## src/rtl/mem_pkg.sv

```systemverilog
// Shared encodings for the memory-stage access unit: access sizes, FSM states
// and the byte-lane mask helper used by the store merge logic.
package mem_pkg;

  localparam logic [1:0] SIZE_B = 2'b00;
  localparam logic [1:0] SIZE_H = 2'b01;
  localparam logic [1:0] SIZE_W = 2'b10;

  localparam logic [0:0] ST_IDLE  = 1'b0;
  localparam logic [0:0] ST_MERGE = 1'b1;

  // One bit per byte lane that the access touches (little-endian lanes).
  function automatic logic [3:0] lane_mask(input logic [1:0] size, input logic [1:0] lane);
    logic [3:0] mask;
    case (size)
      SIZE_B:  mask = 4'b0001 << lane;
      SIZE_H:  mask = lane[1] ? 4'b1100 : 4'b0011;
      default: mask = 4'b1111;
    endcase
    return mask;
  endfunction

endpackage

```

## src/rtl/mem_access_unit_store_merge.sv

```systemverilog
// Combinational merge of right-aligned store data into the word read back
// from memory, replacing only the byte lanes the store targets.
module store_merge
  import mem_pkg::*;
(
  input  logic [31:0] i_word,
  input  logic [31:0] i_wdata,
  input  logic [1:0]  i_size,
  input  logic [1:0]  i_lane,
  output logic [31:0] o_merged
);

  logic [3:0]  w_mask;
  logic [31:0] w_rep;
  logic [31:0] w_merged;

  // Replicating the data puts the right bytes in every candidate lane.
  always_comb begin
    w_mask = lane_mask(i_size, i_lane);
    case (i_size)
      SIZE_B:  w_rep = {4{i_wdata[7:0]}};
      SIZE_H:  w_rep = {2{i_wdata[15:0]}};
      default: w_rep = i_wdata;
    endcase
    w_merged = i_word;
    for (int i = 0; i < 4; i++) begin
      if (w_mask[i]) w_merged[8*i +: 8] = w_rep[8*i +: 8];
    end
  end

  assign o_merged = w_merged;

endmodule

```

## src/rtl/mem_access_unit.sv

```systemverilog
// Memory-stage access unit: drives the word-only data memory port, handles
// sub-word loads/stores (stores via a two-cycle read-modify-write) and MEM/WB.
module mem_access_unit
  import mem_pkg::*;
(
  input  logic        clk,
  input  logic        reset,
  input  logic        in_valid,
  input  logic        in_read,
  input  logic        in_write,
  input  logic [1:0]  in_size,
  input  logic        in_unsigned,
  input  logic [31:0] in_addr,
  input  logic [31:0] in_wdata,
  input  logic [4:0]  in_rd,
  input  logic        in_reg_write,
  input  logic        flush,
  output logic        stall,
  output logic        dm_write,
  output logic [31:0] dm_address,
  output logic [31:0] dm_write_data,
  input  logic [31:0] dm_read_data,
  output logic        wb_valid,
  output logic        wb_reg_write,
  output logic [4:0]  wb_rd,
  output logic [31:0] wb_data,
  output logic        misalign_err,
  output logic [31:0] misalign_addr
);

  logic [0:0]  r_state;
  logic [29:0] r_cap_addr;
  logic [31:0] r_merge;
  logic        r_wb_valid;
  logic        r_wb_reg_write;
  logic [4:0]  r_wb_rd;
  logic [31:0] r_wb_data;
  logic        r_misalign_err;
  logic [31:0] r_misalign_addr;

  logic        w_accept;
  logic        w_is_mem;
  logic        w_misalign;
  logic        w_word_store;
  logic        w_sub_store;
  logic        w_retire;
  logic [7:0]  w_byte;
  logic [15:0] w_half;
  logic [31:0] w_load;
  logic [31:0] w_result;
  logic [31:0] w_merged;

  assign w_accept     = in_valid & ~flush & (r_state == ST_IDLE);
  assign w_is_mem     = in_read | in_write;
  assign w_misalign   = w_is_mem & (((in_size == SIZE_H) & in_addr[0]) |
                                    ((in_size == SIZE_W) & (in_addr[1:0] != 2'b00)));
  assign w_word_store = w_accept & in_write & ~w_misalign & (in_size == SIZE_W);
  assign w_sub_store  = w_accept & in_write & ~w_misalign & (in_size != SIZE_W);
  assign w_retire     = w_accept & ~w_misalign & ~w_sub_store;

  always_comb begin
    case (in_addr[1:0])
      2'd0:    w_byte = dm_read_data[7:0];
      2'd1:    w_byte = dm_read_data[15:8];
      2'd2:    w_byte = dm_read_data[23:16];
      default: w_byte = dm_read_data[31:24];
    endcase
    w_half = in_addr[1] ? dm_read_data[31:16] : dm_read_data[15:0];
    case (in_size)
      SIZE_B:  w_load = in_unsigned ? {24'd0, w_byte} : {{24{w_byte[7]}}, w_byte};
      SIZE_H:  w_load = in_unsigned ? {16'd0, w_half} : {{16{w_half[15]}}, w_half};
      default: w_load = dm_read_data;
    endcase
    w_result = (in_read & ~in_write) ? w_load : in_addr;
  end

  store_merge u_store_merge (
    .i_word   (dm_read_data),
    .i_wdata  (in_wdata),
    .i_size   (in_size),
    .i_lane   (in_addr[1:0]),
    .o_merged (w_merged)
  );

  // Gating with reset drops a pending merge write the instant reset asserts.
  assign dm_write      = reset & ((r_state == ST_MERGE) | w_word_store);
  assign dm_address    = (r_state == ST_MERGE) ? {r_cap_addr, 2'b00} : {in_addr[31:2], 2'b00};
  assign dm_write_data = (r_state == ST_MERGE) ? r_merge : in_wdata;
  assign stall         = (r_state == ST_MERGE);

  always_ff @(posedge clk or negedge reset) begin
    if (!reset) begin
      r_state         <= ST_IDLE;
      r_cap_addr      <= 30'd0;
      r_merge         <= 32'd0;
      r_wb_valid      <= 1'b0;
      r_wb_reg_write  <= 1'b0;
      r_wb_rd         <= 5'd0;
      r_wb_data       <= 32'd0;
      r_misalign_err  <= 1'b0;
      r_misalign_addr <= 32'd0;
    end else begin
      r_misalign_err <= w_accept & w_misalign;
      if (w_accept & w_misalign) r_misalign_addr <= in_addr;
      if (r_state == ST_MERGE) begin
        r_state        <= ST_IDLE;
        r_wb_valid     <= 1'b1;
        r_wb_reg_write <= 1'b0;
      end else begin
        r_wb_valid     <= w_retire;
        r_wb_reg_write <= w_retire & in_reg_write & ~in_write;
        if (w_accept & ~w_misalign) begin
          r_wb_rd   <= in_rd;
          r_wb_data <= w_result;
        end
        if (w_sub_store) begin
          r_state    <= ST_MERGE;
          r_cap_addr <= in_addr[31:2];
          r_merge    <= w_merged;
        end
      end
    end
  end

  assign wb_valid      = r_wb_valid;
  assign wb_reg_write  = r_wb_reg_write;
  assign wb_rd         = r_wb_rd;
  assign wb_data       = r_wb_data;
  assign misalign_err  = r_misalign_err;
  assign misalign_addr = r_misalign_addr;

endmodule

```

## config.mk

```make
export PLATFORM = asap7
export DESIGN_NAME = mem_access_unit
export DESIGN_NICKNAME = d
export VERILOG_FILES = /design/src/rtl/mem_pkg.sv /design/src/rtl/mem_access_unit_store_merge.sv /design/src/rtl/mem_access_unit.sv
export SDC_FILE = /design/constraint.sdc
export NUM_CORES = 1
export LEC_CHECK = 0
export BUFFER_PORTS_ARGS = -buffer_cell BUFx2_ASAP7_75t_R
export CORE_MARGIN = 2
export CORE_UTILIZATION = 55
export CORNER = BC
export DETAILED_ROUTE_END_ITERATION = 8
export PLACE_DENSITY = 0.84
export SLEW_MARGIN = 20
export SYNTH_ARGS = -nofsm -noshare
export SYNTH_HDL_FRONTEND = slang
export SYNTH_HIERARCHICAL = 1
export SYNTH_MINIMUM_KEEP_SIZE = 0
export SYNTH_SLANG_ARGS = --single-unit
export TNS_END_PERCENT = 1
```

## constraint.sdc

```tcl
# times in ps, capacitances in fF
create_clock -name clk -period 737 [get_ports clk]
set_clock_uncertainty 20 [all_clocks]
set_input_delay 184.25 -clock clk [delete_from_list [all_inputs] [get_ports clk]]
set_output_delay 184.25 -clock clk [all_outputs]
set_load 5 [all_outputs]
```

* Word-level counts from Yosys, hierarchy flattened *
Cells that the tools add are included.

word-level totals
  register bits after elaboration = 135
  input bits = 111
  output and inout bits = 138

operators by class
  equality and inequality tests = 5
  shift-type cells = 1
  multiplexer cells = 19
  bitwise gates (word level) = 24
  reductions and logical operators = 5

operator list
  kind                                                 count
  2-to-1 mux 32 bit                                    5
  case mux 32 bit (2 select lines)                     2
  2-to-1 mux 8 bit                                     4
  case mux 8 bit (3 select lines)                      1
  bitwise AND 1 bit                                    16
  2-to-1 mux 16 bit                                    1
  case mux 4 bit (2 select lines)                      1
  NOT 1 bit                                            5
  equality test 2 x 1 -> 1 bit, second input constant  2
  equality test 2 bit, second input constant           2
  zero test 2 bit                                      2
  2-to-1 mux 1 bit                                     4
  2-to-1 mux 4 bit                                     1
  AND reduction 2 bit                                  2
  left shift 1 x 2 -> 4 bit, first input constant      1
  OR 1 bit                                             3
  != test 2 bit, second input constant                 1
  nonzero test 2 bit                                   1

* Longest topological paths before layout *
Gate-level depths: netlist of the first run.

  word-level depth = 12
  mapped depth = 8

* By module *
Netlist of the first run, hierarchy kept.

modules (own cells, without submodules)
  module           instances  cells an instance  area each (um^2)  sequential area each (um^2)
  mem_access_unit  1          856                115.634           51.176
  store_merge      1          117                12.014            0.000

* Least setup slack after synthesis of the first run *
No wires, ideal clock.

  kind = input to output
  from = input in_addr[1]
  to = output dm_write
  arrival = 321.2 ps
  setup slack = 211.5 ps
  stages = 7
  buffers on the path = 2
  cells stage by stage = BUFx2 > NOR2x1 > OR3x1 > AOI22x1 > BUFx2 > OR5x1 > AOI21x1

on the way
  cells in the longest elaborated chain, start to end = 9

RTL lines
  what                             line                   text
  start: declaration               mem_access_unit.sv:13  input logic [31:0] in_addr,
  nonzero test 2 bit               mem_access_unit.sv:56  ((in_size == SIZE_W) & (in_addr[1:0] != 2'b00)));
  bitwise AND 1 bit                mem_access_unit.sv:56
  OR 1 bit                         mem_access_unit.sv:55  assign w_misalign = w_is_mem & (((in_size == SIZE_H) & in_addr[0]) |
  bitwise AND 1 bit                mem_access_unit.sv:55
  NOT 1 bit                        mem_access_unit.sv:57  assign w_word_store = w_accept & in_write & ~w_misalign & (in_size == SIZE_W);
  bitwise AND 1 bit (2 in series)  mem_access_unit.sv:57
  OR 1 bit                         mem_access_unit.sv:86  assign dm_write = reset & ((r_state == ST_MERGE) | w_word_store);
  bitwise AND 1 bit                mem_access_unit.sv:86
  end: declaration                 mem_access_unit.sv:19  output logic dm_write,

No other way between the ends.

* Final worst setup path of the first run *
  from = input in_size[0]
  to = output dm_write

on the way
  cells in the longest elaborated chain, start to end = 9
  elaborated cells on any way between the ends = 11

RTL lines
  what                                                                        line                                                                 text
  start: declaration                                                          mem_access_unit.sv:11                                                input logic [1:0] in_size,
  equality test 2 x 1 -> 1 bit / equality test 2 bit (equally long branches)  mem_access_unit.sv:55, mem_access_unit.sv:56, mem_access_unit.sv:57
  bitwise AND 1 bit (on tied branches)                                        mem_access_unit.sv:55, mem_access_unit.sv:56
  OR 1 bit                                                                    mem_access_unit.sv:55
  bitwise AND 1 bit                                                           mem_access_unit.sv:55
  NOT 1 bit                                                                   mem_access_unit.sv:57
  bitwise AND 1 bit                                                           mem_access_unit.sv:57
  bitwise AND 1 bit *                                                         mem_access_unit.sv:57
  OR 1 bit *                                                                  mem_access_unit.sv:86
  bitwise AND 1 bit *                                                         mem_access_unit.sv:86

Mark *: on every way between the ends. The rest lies on a longest branch, timed or not.

==> flow_metrics.py, run 1 <==
metrics = {
    "synthesis": {
        "mappedNetlistArea_sq_um": 128,
        "synth-seq-area-share": 0.401,
        "ys_types": 36,
        "ys_seq_elements": 135,
        "netlist_instances": 973,
        "yosys_warnings": 33,
        "syn_area_per_cell_sq_um": 0.131,
    },
    "placed_design": {
        "dpl.cell_count": 1395,
        "place.gp.congestion": 0.640,
        "hpwl_mm": 2.67,
        "io_buffer_count": 246,
    },
    "worst_setup_path": {
        "cp.required_ps": 533,
        "end_kind": "output pin",
        "cp_max_fo": 34,
        "cp_cell_sequence": "BUFx2 > INVx2 > OR3x1 > AOI22x1 > OR5x1 > AOI21x1 > BUFx2",
        "reg2reg_depth": 6,
        "crit_family": "buffers and inverters",
        "arrival_ps": 371,
        "crit_buf_inv": 3,
        "slowest_stage": "BUFx2",
        "critPathMaxStageDelay_ps": 44,
        "critical_path_class": "input port to output pin",
        "cp_common_cell": "BUFx2",
        "cp.depth": 7,
        "start_kind": "input port",
    },
    "clock_tree": {
        "numCtsBuffers": 17,
        "clk_path_buf_depth": 2,
        "cts_setup_buffers": 0,
        "clock_latency_ps": 62,
        "htreeDepth": 4,
        "ctsHoldBuffers": 0,
        "ctsResizeCount": 0,
        "cts.clk_slew.worst_paths_ps": 12,
        "clock-sinks": 135,
        "ctsRootBufferMaster": "BUFx4",
        "cts_tree": "built",
    },
    "timing": {
        "rsz0062_at_grt": "no",
        "final-setup-viol-count": 0,
        "timing.final.max_slew_violations": 0,
        "fin_tns_setup_ps": 0,
        "worstMarginPinSlew_ps": 220,
        "clock.fmax_mhz": 1740,
        "relSlewSlack": 0.312,
        "min_period_ps": 575,
        "hold_viol": 0,
        "finalCritPeriodShare": 0.780,
    },
    "routing": {
        "drt_iter0_markers": 447,
        "final_antenna_net_count": 0,
        "wirelength_mm": 3.51,
        "route.detailed.drc": 0,
        "vias": 10697,
        "vias_per_cell": 7.49,
        "dr.pass1.iters": 4,
        "wl_per_cell_um": 2.45,
    },
    "global_routing": {
        "grt_overflow": 0,
        "grt_pass1_vias": 9226,
        "grt_max_degree": 88,
        "grt_pass1_wl_mm": 5.19,
        "grt_usage": 0.110,
    },
    "floorplan": {
        "fp.dieH_um": 19.2,
        "rows": 55,
        "core-area_sq_um": 225,
        "fp.dieArea_sq_um": 370,
        "start_util": 0.566,
        "ios": 249,
        "die_w_um": 19.2,
    },
    "outcome": {
        "outcome": "finished, final reports clean",
    },
    "finish": {
        "multiInputGateArea_sq_um": 65.8,
        "fin_cells": 1429,
        "drive_gt1_frac": 0.404,
        "area_delta_synth_final_pct": 21.3,
        "final_cell_mix": "BUFx2, AO21x1, DFFASRHQNx1, TIEHIx1, OA21x2",
        "layout.area.seq_sq_um": 51.2,
        "final_common_cell": "BUFx2",
        "layout.nets": 1417,
        "num_antenna_cells": 0,
        "n_fill_cell": 1234,
    },
    "worst_hold_path": {
        "hold_path.class": "register to register",
        "whs_path_depth": 1,
    },
    "power_and_ir_drop": {
        "power_density_nw_per_um2": 6710,
        "peakVddDrop_mv": 2.22,
        "p_leak_uw": 0.0774,
        "power_uw": 1040,
    },
    "run": {
        "maxCapViolations": 0,
    },
}
==> routing by layer <==
layer	global-route usage	vias up	wire (um)
M7	0	-	0
M6	0	0	2
M5	0.0443	2	214
M4	0.0417	172	558
M3	0.210	987	1600
M2	0.249	5706	1130
M1	-	3830	-
==> synthesized netlist by cell type <==
library cell	count	share of area
OA22x2	11	0.013
INVx1	82	0.028
OAI21x1	8	0.0073
AOI21x1	33	0.030
OA21x2	94	0.075
OA33x2	1	0.0011
NAND2x1	68	0.047
OR4x1	1	0.00080
AO21x2	10	0.0080
OR2x6	1	0.0014
AND3x1	22	0.015
OAI22x1	28	0.032
OR2x2	5	0.0034
AO222x2	8	0.011
AND2x2	75	0.051
AO21x1	136	0.093
AO22x1	2	0.0021
INVx3	2	0.0011
AND3x2	1	0.00080
AOI22x1	1	0.0011
OR5x1	2	0.0018
INVx2	3	0.0014
AO32x1	2	0.0018
TIEHIx1	1	0.00034
NOR3x1	1	0.0013
NOR2x1	91	0.062
TIELOx1	1	0.00034
NAND2x2	1	0.0011
BUFx4f	1	0.00091
DFFASRHQNx1	135	0.40
BUFx2	58	0.033
OA211x2	30	0.027
OR3x1	37	0.025
AO221x1	1	0.0011
BUFx6f	10	0.011
BUFx3	10	0.0069
==> through the flow <==
stage | utilization | worst slack, ps | cell area (sq um) | hold slack (ps)
2_1_floorplan | - | 212 | 134 | 17.3
3_3_place_gp | 0.662 | 158 | 149 | 18.1
6_report | 0.687 | 162 | 155 | 18.8
4_1_cts | 0.686 | 159 | 154 | 19.1
3_5_place_dp | 0.662 | 151 | 149 | 18.7
5_1_grt | 0.687 | 144 | 155 | 20.4
==> state kept, by name (all words and copies together) (netlist names), 5 cells and up <==
signal / count
misalign_addr: 32
r_cap_addr: 30
r_merge: 32
wb_data: 32
wb_rd: 5
==> cells by family (layout without fill, tap and decap cells) <==
group | Yosys count | after routing | share of synthesized area
buf+inv | 166 | 377 | 0.0829
other cells | 2 | 137 | 0.000685
compound gates | 365 | 365 | 0.304
flops | 135 | 135 | 0.401
simple gates | 305 | 305 | 0.211
==> final cells by class <==
| cell class | instances | area share |
|---|---|---|
| Clock buffer | 21 | 0.0264 |
| Clock inverter | 11 | 0.00800 |
| Inverter | 87 | 0.0252 |
| Multi-Input combinational cell | 670 | 0.425 |
| Sequential cell | 135 | 0.330 |
| Tap cell | 110 | 0.0207 |
| Tie cell | 137 | 0.0387 |
| Timing Repair Buffer | 258 | 0.126 |
==> report_power, final <==
part	internal, uW	switching, uW
Clock	164	125
Combinational	171	205
Sequential	330	44.3
Total	664	375
==> worst paths after layout <==
path	start	to	slack, ps
min in group asynchronous	reset	wb_rd[0]$_DFFE_PN0P_	113
max in group asynchronous	reset	r_cap_addr[21]$_DFFE_PN0P_	475
setup reg to reg	stall$_DFF_PN0_	misalign_addr[30]$_DFFE_PN0P_	307
hold / removal	wb_data[18]$_DFFE_PN0P_	wb_data[18]$_DFFE_PN0P_	19
hold reg to reg	wb_data[18]$_DFFE_PN0P_	wb_data[18]$_DFFE_PN0P_	19
setup / recovery	in_size[0]	dm_write	162
No activity file was read; power rests on OpenSTA's default activity.
==> inputs of run 2 (changes only) <==
--- a/config.mk
+++ b/config.mk
@@ -7,10 +7,10 @@
 export LEC_CHECK = 0
 export BUFFER_PORTS_ARGS = -buffer_cell BUFx2_ASAP7_75t_R
 export CORE_MARGIN = 2
-export CORE_UTILIZATION = 55
+export CORE_UTILIZATION = 50
 export CORNER = BC
 export DETAILED_ROUTE_END_ITERATION = 8
-export PLACE_DENSITY = 0.84
+export PLACE_DENSITY = 0.8
 export SLEW_MARGIN = 20
 export SYNTH_ARGS = -nofsm -noshare
 export SYNTH_HDL_FRONTEND = slang
==> constraint.sdc (replaced) <==
# times in ps, capacitances in fF
create_clock -name clk -period 505 [get_ports clk]
set_clock_uncertainty 20 [all_clocks]
set_input_delay 126.25 -clock clk [delete_from_list [all_inputs] [get_ports clk]]
set_output_delay 126.25 -clock clk [all_outputs]
set_load 5 [all_outputs]
==> flow_metrics.py, run 2 (synthesis gave the netlist of run 1 again) <==
metrics = {
    "outcome": {
        "outcome": "finished, final reports clean",
    },
    "global_routing": {
        "grt_usage": 0.104,
        "grt_max_degree": 76,
        "grt_pass1_wl_mm": 5.37,
        "grt_overflow": 0,
        "grt_pass1_vias": 9232,
    },
    "placed_design": {
        "dpl.cell_count": 1409,
        "hpwl_mm": 2.73,
        "io_buffer_count": 246,
        "place.gp.congestion": 0.629,
    },
    "timing": {
        "hold_viol": 0,
        "relSlewSlack": 0.389,
        "finalCritPeriodShare": 0.833,
        "clock.fmax_mhz": 2380,
        "final-setup-viol-count": 0,
        "fin_tns_setup_ps": 0,
        "min_period_ps": 421,
        "timing.final.max_slew_violations": 0,
        "worstMarginPinSlew_ps": 196,
        "rsz0062_at_grt": "no",
    },
    "worst_setup_path": {
        "end_kind": "output pin",
        "critical_path_class": "input port to output pin",
        "cp_common_cell": "BUFx2",
        "cp_max_fo": 17,
        "cp.required_ps": 359,
        "ff2ff_setup_slack_ps": 193,
        "crit_family": "buffers and inverters",
        "arrival_ps": 275,
        "cp_cell_sequence": "BUFx2 > INVx1 > OR3x1 > AOI22x1 > OR5x1 > AOI21x1 > BUFx2",
        "crit_buf_inv": 3,
        "slowest_stage": "OR5x1",
        "timing.rr.start": "stall$_DFF_PN0_",
        "start_kind": "input port",
        "reg2reg_depth": 7,
        "r2r-end": "r_cap_addr[17]$_DFFE_PN0P_",
        "critPathMaxStageDelay_ps": 36,
    },
    "routing": {
        "drt_iter0_markers": 396,
        "wl_per_cell_um": 2.47,
        "vias_per_cell": 7.36,
        "vias": 10602,
        "dr.pass1.iters": 4,
        "route.detailed.drc": 0,
        "wirelength_mm": 3.56,
        "final_antenna_net_count": 0,
    },
    "run": {
        "maxCapViolations": 0,
    },
    "floorplan": {
        "ios": 249,
        "start_util": 0.513,
        "die_w_um": 20.0,
        "fp.dieArea_sq_um": 399,
        "core-area_sq_um": 249,
        "rows": 58,
        "fp.dieH_um": 20.0,
    },
    "worst_hold_path": {
        "whs_path_depth": 1,
        "hold_path.class": "register to register",
        "worstHoldEndpoint": "wb_data[19]$_DFFE_PN0P_",
        "hp-start": "wb_data[19]$_DFFE_PN0P_",
    },
    "clock_tree": {
        "ctsRootBufferMaster": "BUFx4",
        "ctsResizeCount": 0,
        "clk_path_buf_depth": 2,
        "cts_setup_buffers": 0,
        "clock-sinks": 135,
        "cts.clk_slew.worst_paths_ps": 12,
        "clock_latency_ps": 61,
        "cts_tree": "built",
        "htreeDepth": 4,
        "numCtsBuffers": 17,
        "ctsHoldBuffers": 0,
    },
    "finish": {
        "fin_cells": 1440,
        "final_common_cell": "BUFx2",
        "drive_gt1_frac": 0.406,
        "final_cell_mix": "BUFx2, AO21x1, DFFASRHQNx1, TIEHIx1, OA21x2",
        "area_delta_synth_final_pct": 21.6,
        "num_antenna_cells": 0,
        "layout.nets": 1423,
        "n_fill_cell": 1373,
    },
    "power_and_ir_drop": {
        "power_density_nw_per_um2": 9850,
        "p_leak_uw": 0.0776,
        "peakVddDrop_mv": 4.05,
    },
}
## run 2: cell count changes in the layout (fill, tap and decap cells not counted)
cell	before	now
BUFx12	2	4
BUFx10	18	16
CKINVDCx6p67	1	0
INVx3	4	5
INVx5	3	4
BUFx6f	4	3
INVx4	5	1
BUFx3	7	16
## run 2: cell type report
type / count / area [sq um] / area share
Inverter: 87 / 3.91 / 0.0252
Sequential cell: 135 / 51.2 / 0.330
Multi-Input combinational cell: 670 / 65.8 / 0.424
Clock buffer: 23 / 4.55 / 0.0293
Timing Repair Buffer: 264 / 19.7 / 0.127
Tap cell: 116 / 3.38 / 0.0218
Tie cell: 137 / 5.99 / 0.0386
Clock inverter: 8 / 0.714 / 0.00460
## run 2: power by group
group          internal, uW  leakage [uW]  total [uW]  switching (uW)
clock network           261       0.00485         435             175
registers               481        0.0161         545            64.2
logic                   249        0.0567         548             299
## run 2: through the flow
step                      cell area, sq um  utilization  total power, uW  hold slack, ps  setup WS (ps)
final                                  155        0.624             1530            18.6           84.2
after CTS                              155        0.624             1530            18.8           85.6
after global routing                   155        0.624             1570            19.8           80.4
after detailed placement               150        0.603             1100            18.6           86.7
after global placement                 150        0.603             1090            18.3           87.9
after floorplan                        134            -              956            17.3           95.5
## run 2: worst max path at each step
stage                    start        to  slack, ps  cells past startpoint
floorplan           in_addr[1]  dm_write         96                      7
global placement    in_addr[0]  dm_write         88                      7
detailed placement  in_addr[0]  dm_write         87                      7
CTS                 in_addr[0]  dm_write         86                      7
global route        in_addr[0]  dm_write         80                      7
finish              in_addr[0]  dm_write         84                      7
## run 2: metal layers
| layer | share of wire | track usage | vias up | wire [um] |
|---|---|---|---|---|
| M5 | 0.058 | 0.0395 | 0 | 206 |
| M6 | 0 | 0 | 0 | 0 |
| M7 | 0 | 0 | - | 0 |
| M3 | 0.46 | 0.194 | 927 | 1620 |
| M1 | - | - | 3841 | - |
| M2 | 0.35 | 0.240 | 5669 | 1250 |
| M4 | 0.14 | 0.0384 | 165 | 487 |
==> inputs of run 3 (changes only) <==
--- a/config.mk
+++ b/config.mk
@@ -7,10 +7,10 @@
 export LEC_CHECK = 0
 export BUFFER_PORTS_ARGS = -buffer_cell BUFx2_ASAP7_75t_R
 export CORE_MARGIN = 2
-export CORE_UTILIZATION = 50
+export CORE_UTILIZATION = 55
 export CORNER = BC
 export DETAILED_ROUTE_END_ITERATION = 8
-export PLACE_DENSITY = 0.8
+export PLACE_DENSITY = 0.84
 export SLEW_MARGIN = 20
 export SYNTH_ARGS = -nofsm -noshare
 export SYNTH_HDL_FRONTEND = slang
==> constraint.sdc (replaced) <==
# times in ps, capacitances in fF
create_clock -name clk -period 400 [get_ports clk]
set_clock_uncertainty 20 [all_clocks]
set_input_delay 100 -clock clk [delete_from_list [all_inputs] [get_ports clk]]
set_output_delay 100 -clock clk [all_outputs]
set_load 5 [all_outputs]
==> flow_metrics.py, run 3 (synthesis gave the netlist of run 1 again) <==
metrics = {
    "outcome": {
        "outcome": "finished, final reports clean",
    },
    "clock_tree": {
        "htreeDepth": 4,
        "cts_tree": "built",
        "numCtsBuffers": 17,
        "ctsHoldBuffers": 0,
        "clock_latency_ps": 63,
        "clock-sinks": 135,
        "ctsRootBufferMaster": "BUFx4",
        "cts.clk_slew.worst_paths_ps": 12,
        "clk_path_buf_depth": 2,
        "ctsResizeCount": 0,
        "cts_setup_buffers": 0,
    },
    "worst_setup_path": {
        "arrival_ps": 278,
        "crit_path_start": "stall$_DFF_PN0_",
        "cp_max_fo": 75,
        "ff2ff_setup_slack_ps": 132,
        "timing.rr.start": "stall$_DFF_PN0_",
        "crit_path_end": "dm_address[26]",
        "reg2reg_depth": 6,
        "start_kind": "register",
        "r2r-end": "r_merge[5]$_DFFE_PN0P_",
        "cp.required_ps": 280,
        "critical_path_class": "register to output pin",
        "end_kind": "output pin",
    },
    "routing": {
        "m4WireLength_um": 554,
        "wl_m3_mm": 1.59,
        "dr.pass1.iters": 4,
        "route.detailed.drc": 0,
        "drt_iter0_markers": 364,
        "wirelength_mm": 3.51,
        "vias_per_cell": 7.30,
        "wl_m2_mm": 1.14,
        "vias": 10549,
        "final_antenna_net_count": 0,
        "wl_per_cell_um": 2.43,
    },
    "global_routing": {
        "grt_pass1_wl_mm": 5.27,
        "grt_overflow": 0,
        "grt_pass1_vias": 9427,
        "grt_max_degree": 136,
        "grt_usage": 0.111,
    },
    "power_and_ir_drop": {
        "power_frac_clock": 0.284,
        "p_switching_uw": 679,
        "power_uw": 1930,
        "peakVddDrop_mv": 3.95,
        "power_density_nw_per_um2": 12300,
        "power_switching_share": 0.351,
        "p_comb_frac": 0.360,
        "p_int_uw": 1250,
        "seqPwrFrac": 0.357,
        "p_leak_uw": 0.0798,
    },
    "timing": {
        "finalCritPeriodShare": 0.995,
        "relSlewSlack": 0.307,
        "fin_tns_setup_ps": 0,
        "timing.final.max_slew_violations": 0,
        "clock.fmax_mhz": 2510,
        "hold_ws_ps": 18.4,
        "rsz0062_at_grt": "no",
        "final-setup-viol-count": 0,
        "worstMarginPinSlew_ps": 222,
        "min_period_ps": 398,
        "hold_viol": 0,
    },
    "floorplan": {
        "core-area_sq_um": 225,
        "die_w_um": 19.2,
        "rows": 55,
        "ios": 249,
        "fp.dieArea_sq_um": 370,
        "start_util": 0.566,
        "fp.dieH_um": 19.2,
    },
    "finish": {
        "area_delta_synth_final_pct": 22.8,
        "final_cell_mix": "BUFx2, AO21x1, DFFASRHQNx1, TIEHIx1, OA21x2",
        "drive_gt1_frac": 0.411,
        "num_antenna_cells": 0,
        "final_common_cell": "BUFx2",
        "layout.nets": 1434,
    },
    "placed_design": {
        "place.gp.congestion": 0.639,
        "io_buffer_count": 246,
        "hpwl_mm": 2.69,
    },
    "worst_hold_path": {
        "hold_path.class": "register to register",
    },
    "run": {
        "maxCapViolations": 0,
    },
}
==> run 3: cell count changes in the layout (fill, tap and decap cells not counted) <==
| cell | delta |
|---|---|
| BUFx3 | +5 |
| BUFx6f | +5 |
| BUFx8 | +3 |
| BUFx12 | -2 |
| INVx3 | -2 |
| BUFx16f | +1 |
| CKINVDCx5p33 | +1 |
| INVx4 | +1 |
| INVx5 | -1 |
==> run 3: critical path: stages (launching register included) <==
cell	delay, ps
DFFASRHQNx1	56
BUFx6f	27
AO21x1	43
BUFx2	20
==> run 3: layout make-up <==
class,instances,area (sq um)
Sequential cell,135,51.2
Clock buffer,24,4.61
Tap cell,110,3.21
Multi-Input combinational cell,670,65.8
Tie cell,137,5.99
Fill cell,1210,68.6
Timing Repair Buffer,275,21.2
Inverter,87,3.91
Clock inverter,7,0.875
==> run 3: routing by layer <==
layer  track usage  up-vias  share of wire
M6               0        0              0
M2           0.251     5626           0.33
M4          0.0456      169           0.16
M7               0        -              0
M3           0.211      891           0.45
M5          0.0430        0          0.063
M1               -     3863              -
==> run 3: worst min path at each step <==
stage | startpoint | end | cells after the start
final | wb_data[13]$_DFFE_PN0P_ | wb_data[13]$_DFFE_PN0P_ | 1
after global routing | wb_data[13]$_DFFE_PN0P_ | wb_data[13]$_DFFE_PN0P_ | 1
after CTS | wb_data[13]$_DFFE_PN0P_ | wb_data[13]$_DFFE_PN0P_ | 1
after global placement | wb_data[27]$_DFFE_PN0P_ | wb_data[27]$_DFFE_PN0P_ | 1
after floorplan | wb_data[17]$_DFFE_PN0P_ | wb_data[17]$_DFFE_PN0P_ | 1
after detailed placement | wb_data[13]$_DFFE_PN0P_ | wb_data[13]$_DFFE_PN0P_ | 1
==> run 3: power groups by stage <==
stage	sequential, uW	combinational [uW]	clock (uW)
3_3_place_gp	697	686	0
4_1_cts	689	694	548
5_1_grt	694	722	564
6_report	689	695	548
3_5_place_dp	697	692	0
2_1_floorplan	687	520	0
==> run 3: metrics by stage <==
step,worst slack (ps),util,cell area (sq um),cells
after floorplan,43.0,-,134,1108
after global placement,46.9,0.670,151,1413
after detailed placement,46.2,0.670,151,1413
after CTS,41.2,0.694,156,1444
after global routing,15.1,0.696,157,1445
final,1.99,0.696,157,1445
